==> src/rtl/cmd_ctrl.sv <==
// cmd_ctrl: SD/MMC-style CMD line controller.
// Serialises a 48-bit command frame (start, transmission bit, index, argument,
// CRC7, end bit) onto the CMD line, optionally waits for and receives a
// 48-bit response, validates it, then inserts NCC idle clocks before done.
//
// Ports:
//   clk          rising-edge clock
//   rst          asynchronous active-low reset
//   start        command request, sampled only while busy=0
//   cmd_index    6-bit command index (captured on accepted start)
//   cmd_arg      32-bit command argument (captured on accepted start)
//   resp_en      1 = expect a 48-bit response
//   resp_crc_en  1 = check response CRC7 (0 for R3)
//   busy         transaction in progress
//   done         one-cycle completion pulse
//   resp         response bits 45..8
//   crc_err      response CRC, transmission-bit or end-bit fault
//   timeout      no response start bit within NCR_MAX clocks
//   cmd_o        serial command data to the line driver
//   cmd_oe       line output enable to the driver
//   cmd_i        serial CMD line input from the driver
module cmd_ctrl #(
    parameter int unsigned NCR_MAX = 64,
    parameter int unsigned NCC     = 8
) (
    input  logic        clk,
    input  logic        rst,
    input  logic        start,
    input  logic [5:0]  cmd_index,
    input  logic [31:0] cmd_arg,
    input  logic        resp_en,
    input  logic        resp_crc_en,
    output logic        busy,
    output logic        done,
    output logic [37:0] resp,
    output logic        crc_err,
    output logic        timeout,
    output logic        cmd_o,
    output logic        cmd_oe,
    input  logic        cmd_i
);

    localparam int unsigned CNT_A   = (NCR_MAX > 48) ? NCR_MAX : 48;
    localparam int unsigned CNT_TOP = (NCC > CNT_A) ? NCC : CNT_A;
    localparam int unsigned CW      = $clog2(CNT_TOP + 1);

    typedef enum logic [2:0] {
        IDLE,
        SEND,
        WAIT,
        RECV,
        CHECK,
        GAP,
        DONE
    } state_t;

    state_t        state, state_d;
    logic [CW-1:0] cnt, cnt_d;
    logic [47:0]   tx, tx_d;
    logic [47:0]   rx, rx_d;
    logic [37:0]   resp_q, resp_d;
    logic          err_q, err_d;
    logic          to_q, to_d;
    logic          ren_q, ren_d;
    logic          cen_q, cen_d;
    logic [39:0]   hdr;

    // CRC7, polynomial x^7 + x^3 + 1, zero seed, processed MSB first.
    function automatic logic [6:0] crc7(input logic [39:0] din);
        logic [6:0]  c;
        logic [39:0] d;
        logic        fb;
        c = '0;
        d = din;
        for (int unsigned i = 0; i < 40; i++) begin
            fb = d[39] ^ c[6];
            c  = {c[5:0], 1'b0};
            if (fb) begin
                c = c ^ 7'h09;
            end
            d = {d[38:0], 1'b0};
        end
        return c;
    endfunction

    assign hdr = {2'b01, cmd_index, cmd_arg};

    always_ff @(posedge clk or negedge rst) begin
        if (!rst) begin
            state  <= IDLE;
            cnt    <= '0;
            tx     <= '1;
            rx     <= '0;
            resp_q <= '0;
            err_q  <= 1'b0;
            to_q   <= 1'b0;
            ren_q  <= 1'b0;
            cen_q  <= 1'b0;
        end else begin
            state  <= state_d;
            cnt    <= cnt_d;
            tx     <= tx_d;
            rx     <= rx_d;
            resp_q <= resp_d;
            err_q  <= err_d;
            to_q   <= to_d;
            ren_q  <= ren_d;
            cen_q  <= cen_d;
        end
    end

    always_comb begin
        state_d = state;
        cnt_d   = cnt;
        tx_d    = tx;
        rx_d    = rx;
        resp_d  = resp_q;
        err_d   = err_q;
        to_d    = to_q;
        ren_d   = ren_q;
        cen_d   = cen_q;

        busy    = 1'b1;
        done    = 1'b0;
        cmd_oe  = 1'b0;
        cmd_o   = 1'b1;

        case (state)
            IDLE, DONE: begin
                busy = 1'b0;
                if (state == DONE) begin
                    done    = 1'b1;
                    state_d = IDLE;
                end
                if (start) begin
                    tx_d    = {hdr, crc7(hdr), 1'b1};
                    ren_d   = resp_en;
                    cen_d   = resp_crc_en;
                    err_d   = 1'b0;
                    to_d    = 1'b0;
                    cnt_d   = '0;
                    state_d = SEND;
                end
            end

            SEND: begin
                cmd_oe = 1'b1;
                cmd_o  = tx[47];
                tx_d   = {tx[46:0], 1'b1};
                if (cnt == CW'(47)) begin
                    cnt_d   = '0;
                    state_d = ren_q ? WAIT : GAP;
                end else begin
                    cnt_d = cnt + CW'(1);
                end
            end

            WAIT: begin
                // A start bit on the final permitted cycle still wins over timeout.
                if (!cmd_i) begin
                    rx_d    = {rx[46:0], cmd_i};
                    cnt_d   = '0;
                    state_d = RECV;
                end else if (cnt == CW'(NCR_MAX - 1)) begin
                    to_d    = 1'b1;
                    cnt_d   = '0;
                    state_d = GAP;
                end else begin
                    cnt_d = cnt + CW'(1);
                end
            end

            RECV: begin
                rx_d = {rx[46:0], cmd_i};
                if (cnt == CW'(46)) begin
                    cnt_d   = '0;
                    state_d = CHECK;
                end else begin
                    cnt_d = cnt + CW'(1);
                end
            end

            CHECK: begin
                resp_d  = rx[45:8];
                err_d   = rx[46] | ~rx[0] |
                          (cen_q & (rx[7:1] != crc7(rx[47:8])));
                cnt_d   = '0;
                state_d = GAP;
            end

            GAP: begin
                if (cnt == CW'(NCC - 1)) begin
                    cnt_d   = '0;
                    state_d = DONE;
                end else begin
                    cnt_d = cnt + CW'(1);
                end
            end

            default: begin
                state_d = IDLE;
            end
        endcase
    end

    assign resp    = resp_q;
    assign crc_err = err_q;
    assign timeout = to_q;

endmodule

==> config.mk <==
export PLATFORM = asap7
export DESIGN_NAME = cmd_ctrl
export DESIGN_NICKNAME = d
export VERILOG_FILES = /design/src/rtl/cmd_ctrl.sv
export SDC_FILE = /design/constraint.sdc
export NUM_CORES = 1
export LEC_CHECK = 0
export BUFFER_PORTS_ARGS = -buffer_cell BUFx4_ASAP7_75t_R
export CORE_ASPECT_RATIO = 0.7
export CORE_MARGIN = 1
export CORE_UTILIZATION = 34
export CORNER = BC
export CTS_CLUSTER_DIAMETER = 10
export DETAILED_ROUTE_END_ITERATION = 8
export HOLD_SLACK_MARGIN = 8.0
export MAX_ROUTING_LAYER = M5
export PLACE_DENSITY = 0.56
export SYNTH_ARGS = -nofsm -noshare
export SYNTH_HDL_FRONTEND = slang
export SYNTH_SLANG_ARGS = --single-unit
==> constraint.sdc <==
# times in ps, capacitances in fF
create_clock -name clk -period 330 [get_ports clk]
set_input_delay 99 -clock clk [delete_from_list [all_inputs] [get_ports clk]]
set_output_delay 99 -clock clk [all_outputs]
set_load 5 [all_outputs]
**Yosys cells after proc, flatten, opt, wreduce, memory -nomap -nowiden**

Index checks and enable logic that the tools add are counted.

- Bits in writable memories: 0
- ROM bits: 0
- Latch bits: 0
- Register bits after elaboration: 148
- Memories: 0
- Logic and storage cells: 429

- Add/sub/neg operators: 1
- Eq/ne operators: 20
- Bitwise gates (word level): 159
- Shift operators: 0
- Reductions and logical operators: 14
- Magnitude comparators: 0
- Multiply operators: 0
- Multiplexer cells: 226
- Divide/modulo/power cells: 0

Operators with widths:

| kind | number |
|---|---|
| $mux 7 | 123 |
| $mux 4 | 79 |
| $pmux 48 s2 | 2 |
| $not 2->2 | 78 |
| $mux 48 | 2 |
| $xor 1x1->1 | 77 |
| $pmux 7 s6 | 1 |
| $mux 3 | 8 |
| $eq 7x6->1 const B | 3 |
| $pmux 3 s6 | 1 |
| $ne 2x2->1 const B | 7 |
| $reduce_and 2->1 | 5 |
| $eq 3x3->1 const B | 3 |
| $mux 1 | 8 |
| $reduce_bool 2->1 | 4 |
| $add 7x1->7 const B | 1 |
| $eq 7x3->1 const B | 1 |
| $ne 7x7->1 | 1 |
| $eq 3x2->1 const B | 2 |
| $ne 3x3->1 const B | 2 |
| $reduce_bool 6->1 | 1 |
| $reduce_and 5->1 | 1 |
| $pmux 1 s2 | 2 |
| $reduce_and 4->1 | 1 |
| 6 further kinds | 7 |

**Longest topological paths before layout**

Gate-level depths: netlist of run 1.

- Depth in word-level cells: 159
- Gate-level depth with buffers: 11
- Gate-level depth less buffers: 10

**Worst setup path before layout of run 1**

OpenSTA, ideal clock, no wires.

- Path type: input-to-reg
- Start point: input cmd_arg[30]
- End point: register tx[5]
- Path buffers: 0
- Arrival time: 320.1 ps
- Path slack: -4.7 ps
- Stages: 10
- Cells stage by stage: XOR2x2 -> XNOR2x2 -> XNOR2x2 -> XNOR2x2 -> XNOR2x2 -> XOR2x2 -> XNOR2x1 -> XNOR2x1 -> XNOR2x1 -> AO21x2

- Word-level cells in the longest chain between the ends: 86
- Elaborated cells between the ends (all ways): 119
- Those cells by class: mux: 92; bitwise: 27

Ends and longest elaborated chain:

| item | RTL line | text |
|---|---|---|
| from (decl) | 30 | `input logic [31:0] cmd_arg,` |
| $xor 1x1->1 (*) | 76 | `fb = d[39] ^ c[6];` |
| $mux 4 (*) | 78 | `if (fb) begin` |
| $mux 7 (*) | 135 | `if (start) begin` |
| $mux 7 (*) | 128 | `case (state)` |
| $mux 7 (*) | 135 |  |
| $mux 7 (*) | 128 |  |
| $mux 7 (*) | 135 |  |
| $mux 7 (*) | 128 |  |
| [... 70 more ...] | -- |  |
| $mux 7 (*) | 135 |  |
| $mux 7 (*) | 128 |  |
| $not 2->2 (no source line) or $xor 1x1->1 (tied branches) | -- |  |
| $mux 4 (*) | 78 |  |
| $mux 7 (*) | 135 |  |
| $mux 7 (*) | 128 |  |
| $mux 48 (*) | 135 |  |
| $pmux 48 s2 (*) | 128 |  |
| to (signal assigned) | 102 | `tx <= tx_d;` |
| to (decl) | 59 | `logic [47:0] tx, tx_d;` |

Mark *: on every way between the ends. The rest lies on a longest branch, timed or not. The select of a mux whose other input is x is not followed.
A chain may end at the register's enable or synchronous reset.

**Final worst setup path of run 1**

- Start point: register rx[42]
- End point: register err_q, in the netlist crc_err

- Word-level cells in the longest chain between the ends: 69
- Elaborated cells between the ends (all ways): 123
- Those cells by class: eq/ne: 1; mux: 71; bitwise: 51

Ends and longest elaborated chain:

| item | RTL line | text |
|---|---|---|
| from (decl) | 60 | `logic [47:0] rx, rx_d;` |
| from (signal assigned) | 103 | `rx <= rx_d;` |
| $xor 1x1->1 (*) | 76 |  |
| $mux 4 (*) | 78 |  |
| $mux 7 (*) (4 in a row) | 128 |  |
| $xor 1x1->1 or $mux 7 (tied branches) | 76, 128 |  |
| $mux 4 or $not 2->2 (tied branches) | -- |  |
| $mux 7 (*) | 128 |  |
| $mux 4 or $mux 7 (tied branches) | 78, 128 |  |
| $mux 7 (*) | 128 |  |
| [... 50 more ...] | -- |  |
| $mux 4 or $mux 7 (tied branches) | 78, 128 |  |
| $mux 7 (*) | 128 |  |
| $mux 4 or $mux 7 (tied branches) | 78, 128 |  |
| $mux 7 (*) | 128 |  |
| $ne 7x7->1 (*) | 186 | `(cen_q & (rx[7:1] != crc7(rx[47:8])));` |
| $and 1x1->1 (*) | 186 |  |
| $or 1x1->1 (*) | 185 | `err_d = rx[46] \| ~rx[0] \|` |
| $pmux 1 s2 (*) | 128 |  |
| to (signal assigned) | 105 | `err_q <= err_d;` |
| to (decl) | 62 | `logic err_q, err_d;` |

Marked as above.

==> impl_metrics.json, run 1 <==
{
  "status": "complete, no violations",
  "cts.reportedPaths.clkPinSlew_ps": 11,
  "diodes": 0,
  "initialDrtViolationCount": 200,
  "synth-compound-area-share_pct": 18.0,
  "hold_violations": 0,
  "wl_per_cell_um": 2.07,
  "syn_to_final_growth_pct": 21.5,
  "io_buffers": 87,
  "clock.fmax_mhz": 3120,
  "synthSimpleGateAreaFrac_pct": 10.4,
  "nNetsFinal": 1094,
  "cp.required_ps": 382,
  "cp-end-kind": "register",
  "vias": 7780,
  "clock_path_buffers": 2,
  "fin_crit_sh_pct": 97.0,
  "cap_violations": 0,
  "dp.cells": 1149,
  "hold_class": "reg2reg",
  "insertion_delay_ps": 61,
  "synth_cell_types": 33,
  "initial_utilization_pct": 34.4,
  "ys.flop_type": "DFFASRHQNx1",
  "synth_area_leaders": "DFFASRHQNx1 (44%), XNOR2x2 (11%), XNOR2x1 (8.1%)",
  "seq_area_frac_synth_pct": 44.3,
  "dr.pass1.iters": 4,
  "root_buffer": "BUFx8",
  "ys_async_sr_fraction_pct": 100,
  "crit_path_start": "rx[42]",
  "via_per_inst": 6.59,
  "worstPathMaxFanout": 5,
  "cts.sinks": 147,
  "die-area_sq_um": 452,
  "globalRouteTotalUtil_pct": 9.01,
  "relSlewSlack_pct": 26.1,
  "timing.rr.start": "rx[42]",
  "yosysMostFrequentCell": "DFFASRHQNx1",
  "syn_area_sq_um": 126,
  "setup_violations": 0,
  "die_w_um": 25.0,
  "slew_violations": 0,
  "yosysTopAreaCell": "DFFASRHQNx1",
  "p_leak_nw": 97.3,
  "syn_area_per_cell_sq_um": 0.157,
  "cellPowerDensity_nw_per_um2": 23800,
  "cp.arrival_ps": 372,
  "die_y_um": 18.1,
  "grt_max_degree": 57,
  "period_needed_ps": 320,
  "instances_no_fill": 1181,
  "start_kind": "register",
  "synth_cells": 799,
  "synth_xor_area_share_pct": 21.6,
  "cts-buffers-inserted": 17,
  "overflow": 0,
  "num-fill-cells": 1765,
  "io_pins": 88,
  "rows": 59,
  "htree_num_levels": 4,
  "synth_fa_ha_area_share_pct": 0,
  "route.detailed.drc": 0,
  "layout-drive-gt1-share_pct": 35.6,
  "yosys_warnings": 1,
  "ctsHoldBuffers": 0,
  "irDropWorstVdd_v": 0.00585,
  "min-delay-start": "tx[46]",
  "rsz0062_at_grt": "false",
  "synth_common_cells": "DFFASRHQNx1 (147), INVx1 (92), XNOR2x2 (85), XNOR2x1 (58), AOI21x1 (57)",
  "hpwl_um": 1800,
  "ys_ff_latch": 147,
  "ant_nets": 0,
  "core_area_sq_um": 366,
  "grt_pass1_vias": 7181,
  "grt_pass1_wl_um": 3910,
  "tns_ps": 0,
  "routed_wl_um": 2450,
  "synth_comb_area_leader": "XOR/XNOR gates",
  "finClkSkew_ps": 5.72,
  "rrSetupSlack_ps": 10,
  "cts_tree": "built",
  "globalplace.congestion": 0.627,
  "worst_pin_slew_ps": 236,
  "critPathKind": "reg2reg",
  "yosys.area.top_type_share_pct": 44.3
}
[per-stage QoR]
step / area, sq um / total power [W] / utilization [%] / setup WS [ps] / hold slack [ps]
final: 153 / 0.00364 / 41.8 / 9.83 / 33.4
after detailed placement: 145 / 0.00279 / 39.7 / -22.1 / 37.3
after CTS: 153 / 0.00366 / 41.8 / 9.13 / 33.5
after global placement: 145 / 0.00279 / 39.7 / -20.9 / 37.0
after floorplan: 132 / 0.00254 / - / -2.26 / 36.2
after global routing: 153 / 0.00376 / 41.8 / 0.724 / 33.0
[area by class of cell]
type | instances | area (sq um) | area share [%]
Multi-Input combinational cell | 517 | 62.8 | 41.1
Sequential cell | 147 | 55.7 | 36.5
Timing Repair Buffer | 128 | 12.6 | 8.28
Tie cell | 147 | 6.43 | 4.21
Clock buffer | 20 | 5.79 | 3.79
Inverter | 92 | 4.04 | 2.64
Tap cell | 118 | 3.44 | 2.25
Clock inverter | 12 | 1.81 | 1.18
[power by group]
part	switching, W	leakage [nW]	total, W	internal, W
combinational	0.000873	72.4	0.00180	0.000927
sequential	0.000113	18.2	0.000973	0.000859
clock	0.000337	6.71	0.000863	0.000526
[final timing paths]
check,end,depth (start not counted)
worst max-delay path,crc_err,10
worst min-delay path,tx[47],1
worst max register to register,crc_err,10
worst min register to register,tx[47],1
max in group asynchronous,tx[31],1
min in group asynchronous,ren_q,1
[cells by family after synthesis]
group,Yosys count
buffers and inverters,134
xor gates and xnor gates,164
AOI/OAI and AO/OA,207
other,1
DFF,147
and+or+nand+nor,146
[worst max-delay path, stage by stage (launching register included)]
cell,delay [ps]
DFFASRHQNx1,63
XNOR2x1,30
XNOR2x1,23
XNOR2x1,29
XNOR2x1,29
XNOR2x1,22
XNOR2x1,23
XNOR2x1,18
OR3x1,21
AO221x1,25
AO221x2,26
[layout by cell type, fill, tap and decap left out, types with 3 or more instances in the layout]
master | synthesis | layout
DFFASRHQNx1 | 147 | 147
TIEHIx1 | 1 | 147
INVx1 | 92 | 91
BUFx4 | 0 | 87
XNOR2x2 | 85 | 85
XNOR2x1 | 58 | 58
AOI21x1 | 57 | 57
AND2x2 | 56 | 56
NAND2x1 | 49 | 49
OA21x2 | 48 | 48
AO21x1 | 44 | 43
BUFx3 | 0 | 38
AO32x1 | 36 | 36
XOR2x2 | 19 | 19
BUFx16f | 0 | 16
OR3x1 | 13 | 13
AND3x1 | 11 | 10
NOR2x1 | 6 | 6
OAI21x1 | 6 | 6
OAI22x1 | 5 | 5
OR4x1 | 4 | 4
AO221x1 | 4 | 4
INVx3 | 0 | 4
INVx5 | 0 | 4
BUFx6f | 1 | 3
[sequential cells by signal, indices dropped and copies added, names as in the netlist, 3 cells and up]
register / cells
tx: 47
rx: 48
resp: 38
cnt: 7
state: 3
[routing by layer]
metal | track usage [%] | wire [um] | vias to the layer above
M1 | - | - | 2878
M2 | 18.6 | 1150 | 4474
M3 | 11.6 | 1040 | 328
M4 | 1.96 | 167 | 100
M5 | 2.16 | 89 | 0
M6 | - | 0 | 0
M7 | - | 0 | -
[timing repair]
| item | CTS | global route |
|---|---|---|
| setup buffers | 0 | 0 |
| endpoints found under the setup margin | 2 | 0 |
| gates resized for setup | 1 | 0 |
(Power assumes the default switching activity.)
==> run 2: changes to the inputs <==
--- a/config.mk
+++ b/config.mk
@@ -15,6 +15,7 @@
 export HOLD_SLACK_MARGIN = 8.0
 export MAX_ROUTING_LAYER = M5
 export PLACE_DENSITY = 0.56
+export RECOVER_POWER = 25
 export SYNTH_ARGS = -nofsm -noshare
 export SYNTH_HDL_FRONTEND = slang
 export SYNTH_SLANG_ARGS = --single-unit
==> run 2 against run 1 <==
Against the previous run: the flow now finishes with violations (slew limit); via count shrank 0.10%; hold slack is essentially flat; sequential power is essentially flat; utilization is essentially flat; first-iteration DRC count grew 1.5%; largest cell class unchanged; highest routed layer unchanged.
==> impl_metrics.json, run 2 (synthesis gave the netlist of run 1 again) <==
{
  "nNetsFinal": 1094,
  "violations": "slew limit",
  "worst_pin_slew_ps": 325,
  "clock_path_buffers": 2,
  "irDropWorstVdd_v": 0.00585,
  "initial_utilization_pct": 34.4,
  "hold_class": "reg2reg",
  "vias": 7772,
  "crit_path_cell_trace": "XNOR2x1 -> XNOR2x1 -> XNOR2x1 -> XNOR2x1 -> XNOR2x1 -> XNOR2x1 -> XNOR2x1 -> OR3x1 -> AO221x1 -> AO221x2",
  "routed_wl_um": 2450,
  "cts_setup_buffers": 0,
  "p_seq_share_pct": 26.8,
  "cts.reportedPaths.clkPinSlew_ps": 11,
  "io_buffers": 87,
  "die_y_um": 18.1,
  "slew_violations": 13,
  "period_needed_ps": 320,
  "largest_reg_flops": 48,
  "relSlewSlack_pct": -1.69,
  "globalRouteTotalUtil_pct": 9.01,
  "route.detailed.drc": 0,
  "cp.required_ps": 382,
  "cp-end-kind": "register",
  "p_int_w": 0.00231,
  "cp_slowest_cell": "DFFASRHQNx1",
  "ant_nets": 0,
  "io_pins": 88,
  "clock.fmax_mhz": 3130,
  "core_area_sq_um": 366,
  "combPwrFrac_pct": 49.5,
  "worst_slack_ps": 10.0,
  "switching_share_pct": 36.4,
  "layout_common_cells": "DFFASRHQNx1 (147), TIEHIx1 (147), INVx1 (91)",
  "holdWs_ps": 33.4,
  "dr.pass1.iters": 4,
  "tns_ps": 0,
  "crit_path_start": "rx[42]",
  "setup_violations": 0,
  "cellPowerDensity_nw_per_um2": 23800,
  "cp.arrival_ps": 372,
  "globalplace.congestion": 0.627,
  "worstPathMaxFanout": 5,
  "hold_violations": 0,
  "cts-buffers-inserted": 17,
  "status": "finished with violations",
  "critPathKind": "reg2reg",
  "diodes": 0,
  "root_buffer": "BUFx8",
  "start_kind": "register",
  "rows": 59,
  "clock_power_share_pct": 23.7,
  "wl_per_cell_um": 2.07,
  "min-delay-start": "tx[46]",
  "finClkSkew_ps": 5.59,
  "rsz0062_at_grt": "false",
  "overflow": 0,
  "via_per_inst": 6.58,
  "cts_tree": "built",
  "cap_violations": 0,
  "grt_pass1_vias": 7181,
  "ctsHoldBuffers": 0,
  "p_leak_nw": 97.1,
  "layout-drive-gt1-share_pct": 35.6,
  "cts_resized": 1,
  "cpPeakStageDelay_ps": 63,
  "largest-register": "rx",
  "insertion_delay_ps": 61,
  "fin_crit_sh_pct": 97.0,
  "crit_top_cell": "XNOR2x1",
  "die-area_sq_um": 452,
  "timing.rr.start": "rx[42]",
  "place_ws_ps": -22.1,
  "htree_num_levels": 4,
  "die_w_um": 25.0,
  "cts.sinks": 147,
  "p_sw_w": 0.00132,
  "grt_pass1_wl_um": 3910,
  "syn_to_final_growth_pct": 21.3,
  "grt_max_degree": 57,
  "power_w": 0.00364,
  "hpwl_um": 1800,
  "initialDrtViolationCount": 203
}
-- run 2: changes by cell type in the layout (fill, tap and decap cells not counted) --
| cell | delta |
|---|---|
| BUFx6f | -1 |
| BUFx3 | -3 |
| BUFx4 | -1 |
| BUFx2 | +5 |
-- run 2: stage by stage --
step,area [sq um],cells,utilization [%]
after floorplan,132,945,-
after global placement,145,1149,39.7
after detailed placement,145,1149,39.7
after CTS,153,1181,41.8
after global routing,153,1181,41.7
final,153,1181,41.7
-- run 2: final timing paths --
kind	endpoint	slack, ps	cells after the start
max	crc_err	10	10
min	tx[47]	33	1
max reg2reg	crc_err	10	10
min reg2reg	tx[47]	33	1
max in group asynchronous	resp[6]	108	2
min in group asynchronous	ren_q	87	1
-- run 2: power groups by stage --
stage	combinational, W	sequential (W)	clock (W)
5_1_grt	0.00188	0.000984	0.000901
3_5_place_dp	0.00181	0.000985	0
2_1_floorplan	0.00157	0.000972	0
6_report	0.00180	0.000974	0.000863
3_3_place_gp	0.00180	0.000986	0
4_1_cts	0.00181	0.000974	0.000877
-- run 2: cell type report --
cell class / instances / area (sq um)
clock buffers: 20 / 5.79
fillers: 1762 / 213
repair buffers: 128 / 12.5
tie cells: 147 / 6.43
inverters: 92 / 4.04
well taps: 118 / 3.44
multi-input cells: 517 / 62.8
flip-flops and latches: 147 / 55.7
clock inverters: 12 / 1.81
-- run 2: layer usage --
metal | up-vias | GRT usage [%] | routed length (um)
M1 | 2878 | - | -
M2 | 4474 | 18.6 | 1150
M5 | 0 | 2.16 | 90
M7 | - | - | 0
M3 | 318 | 11.6 | 1050
M4 | 102 | 1.96 | 163
M6 | 0 | - | 0
-- run 2: critical path: cells and delay by family, from the launching register on --
kind | cells | cell delay, ps
compound gates | 2 | 51
xor+xnor | 7 | 174
flops | 1 | 63
simple gates | 1 | 21
==> run 3: changes to the inputs <==
--- a/config.mk
+++ b/config.mk
@@ -5,6 +5,7 @@
 export SDC_FILE = /design/constraint.sdc
 export NUM_CORES = 1
 export LEC_CHECK = 0
+export ABC_AREA = 1
 export BUFFER_PORTS_ARGS = -buffer_cell BUFx4_ASAP7_75t_R
 export CORE_ASPECT_RATIO = 0.7
 export CORE_MARGIN = 1
==> run 3 against run 2 <==
Against the previous run: the flow finishes with violations (setup timing); total power grew 38%; sequential power is 45% lower; global-route usage up 0.70 points; final cell count rose by 31%; highest routed layer unchanged; wire length is 25% higher; synthesized cell count is 33% higher; utilization rose by 1.5 points.
==> impl_metrics.json, run 3 <==
{
  "ys.flop_type": "DFFASRHQNx1",
  "cp.arrival_ps": 475,
  "clock.fmax_mhz": 2320,
  "place_ws_ps": -99.5,
  "via_per_inst": 6.55,
  "yosysTopAreaCell": "DFFASRHQNx1",
  "num-fill-cells": 2111,
  "grt_pass1_vias": 9244,
  "synth_area_leaders": "DFFASRHQNx1 (38%), XOR2x2 (12%), NOR2x1 (8.9%)",
  "hpwl_um": 2380,
  "ant_nets": 0,
  "timing.rr.start": "rx[46]",
  "synth_common_cells": "INVx1 (153), NOR2x1 (148), DFFASRHQNx1 (147), AO21x1 (121), NAND2x1 (107)",
  "finClkSkew_ps": 5.17,
  "hold_violations": 0,
  "worst_pin_slew_ps": 183,
  "syn_to_final_growth_pct": 24.6,
  "fin_crit_sh_pct": 131,
  "setup_violations": 8,
  "relSlewSlack_pct": 42.7,
  "largest-register": "rx",
  "ys_async_sr_fraction_pct": 100,
  "rr_endpoint": "crc_err",
  "p_leak_nw": 107,
  "insertion_delay_ps": 62,
  "worstPathMaxFanout": 5,
  "cellPowerDensity_nw_per_um2": 27700,
  "globalplace.congestion": 0.622,
  "seq_area_frac_synth_pct": 38.1,
  "wl_per_cell_um": 1.98,
  "globalRouteTotalUtil_pct": 9.71,
  "grt_pass1_wl_um": 4850,
  "initialDrtViolationCount": 215,
  "die-area_sq_um": 518,
  "initial_utilization_pct": 34.7,
  "power_w": 0.00504,
  "cts.reportedPaths.clkPinSlew_ps": 10,
  "irDropWorstVdd_v": 0.0225,
  "vias": 10100,
  "slew_violations": 0,
  "ys_ff_latch": 147,
  "min_delay_path_depth": 1,
  "htree_num_levels": 4,
  "diodes": 0,
  "cp.required_ps": 374,
  "rsz0062_at_grt": "true",
  "status": "finished with violations",
  "nNetsFinal": 1450,
  "period_needed_ps": 431,
  "worstRegToRegCells": 17,
  "root_buffer": "BUFx8",
  "final_common_cell": "INVx1",
  "syn_area_sq_um": 146,
  "worst_slack_ps": -101,
  "die_y_um": 19.3,
  "critPathKind": "reg2reg",
  "whs_endpoint": "tx[46]",
  "io_buffers": 87,
  "yosys.area.top_type_share_pct": 38.1,
  "cts_tree": "built",
  "io_pins": 88,
  "rows": 63,
  "hold_class": "reg2reg",
  "dr.pass1.iters": 4,
  "yosys_warnings": 1,
  "start_kind": "register",
  "largest_reg_flops": 48,
  "synth_cell_types": 34,
  "layout_common_cells": "INVx1 (153), DFFASRHQNx1 (147), TIEHIx1 (147)",
  "cts-buffers-inserted": 17,
  "clock_path_buffers": 2,
  "die_w_um": 26.8,
  "route.detailed.drc": 0,
  "cp-end-kind": "register",
  "routed_wl_um": 3060,
  "overflow": 0,
  "min-delay-start": "tx[45]",
  "synth_cells": 1066,
  "yosysMostFrequentCell": "INVx1",
  "cts.sinks": 147,
  "layout-drive-gt1-share_pct": 29.0,
  "cap_violations": 0,
  "rrSetupSlack_ps": -101,
  "syn_area_per_cell_sq_um": 0.137,
  "grt_max_degree": 49,
  "core_area_sq_um": 421,
  "violations": "setup timing"
}
run 3: layout make-up:
type | count | area [sq um] | share of cell area [%]
tie | 147 | 6.43 | 3.53
timing repair buffer | 221 | 21.7 | 11.9
tap | 126 | 3.67 | 2.02
multi-input combinational | 718 | 80.3 | 44.1
clock buffer | 27 | 7.09 | 3.89
clock inverter | 5 | 0.408 | 0.224
sequential | 147 | 55.7 | 30.6
inverter | 154 | 6.75 | 3.71
run 3: cell families after synthesis:
logic type / share of synthesized area, %
and+or+nand+nor: 19.2
AOI/OAI and AO/OA: 19.0
buffers and inverters: 7.05
xor gates and xnor gates: 16.5
DFF: 38.1
other: 0.0299
run 3: power by group:
group	total (W)	switching [W]	internal, W
combinational	0.00357	0.00151	0.00206
clock	0.000923	0.000309	0.000613
sequential	0.000539	0.0000227	0.000516
run 3: worst max path at each step:
stage,end,start,slack (ps),cells after the start
floorplan,crc_err,rx[47],-77,18
global placement,tx[4],cmd_index[2],-99,13
detailed placement,tx[4],cmd_index[2],-100,13
CTS,crc_err,rx[47],-100,19
global route,crc_err,rx[47],-116,19
finish,crc_err,rx[46],-101,17
run 3: per-layer routing:
metal  global-route usage (%)  up-vias  routed length (um)
M5                       1.88        0                  89
M4                       2.24      103                 194
M7                          -        -                   0
M6                          -        0                   0
M3                       13.1      400                1350
M2                       19.5     5706                1430
M1                          -     3918                   -
run 3: metrics by stage:
step	cells	utilization (%)	hold WS (ps)	instance area (sq um)	TNS (ps)
final	1545	43.3	37.0	182	-255
after global routing	1545	43.3	36.5	182	-286
after CTS	1540	43.1	37.2	181	-249
after detailed placement	1501	41.1	39.2	173	-703
after global placement	1501	41.1	39.3	173	-692
after floorplan	1212	-	37.8	153	-455
run 3: worst max-delay path, stage by stage, from the launching register on:
cell and delay [ps]:
DFFASRHQNx1 53, XOR2x2 39, XOR2x2 32, XOR2x1 23
XOR2x2 34, XOR2x2 37, NOR2x1 17, OAI21x1 13
AOI21x1 14, NOR2x2 17, XNOR2x1 23, XOR2x1 28
XOR2x1 21, XOR2x1 18, NOR2x1 9, NAND2x1 12
AOI21x1 9, OAI21x1 9
run 3: what timing repair did:
| item | 4_1_cts | 5_1_grt |
|---|---|---|
| setup endpoints to repair | 8 | 9 |
| cloned | 0 | 0 |
| pin swaps | 41 | 30 |
| resized for setup | 16 | 11 |
| setup buffers | 7 | 5 |
| hold buffers | 0 | 0 |
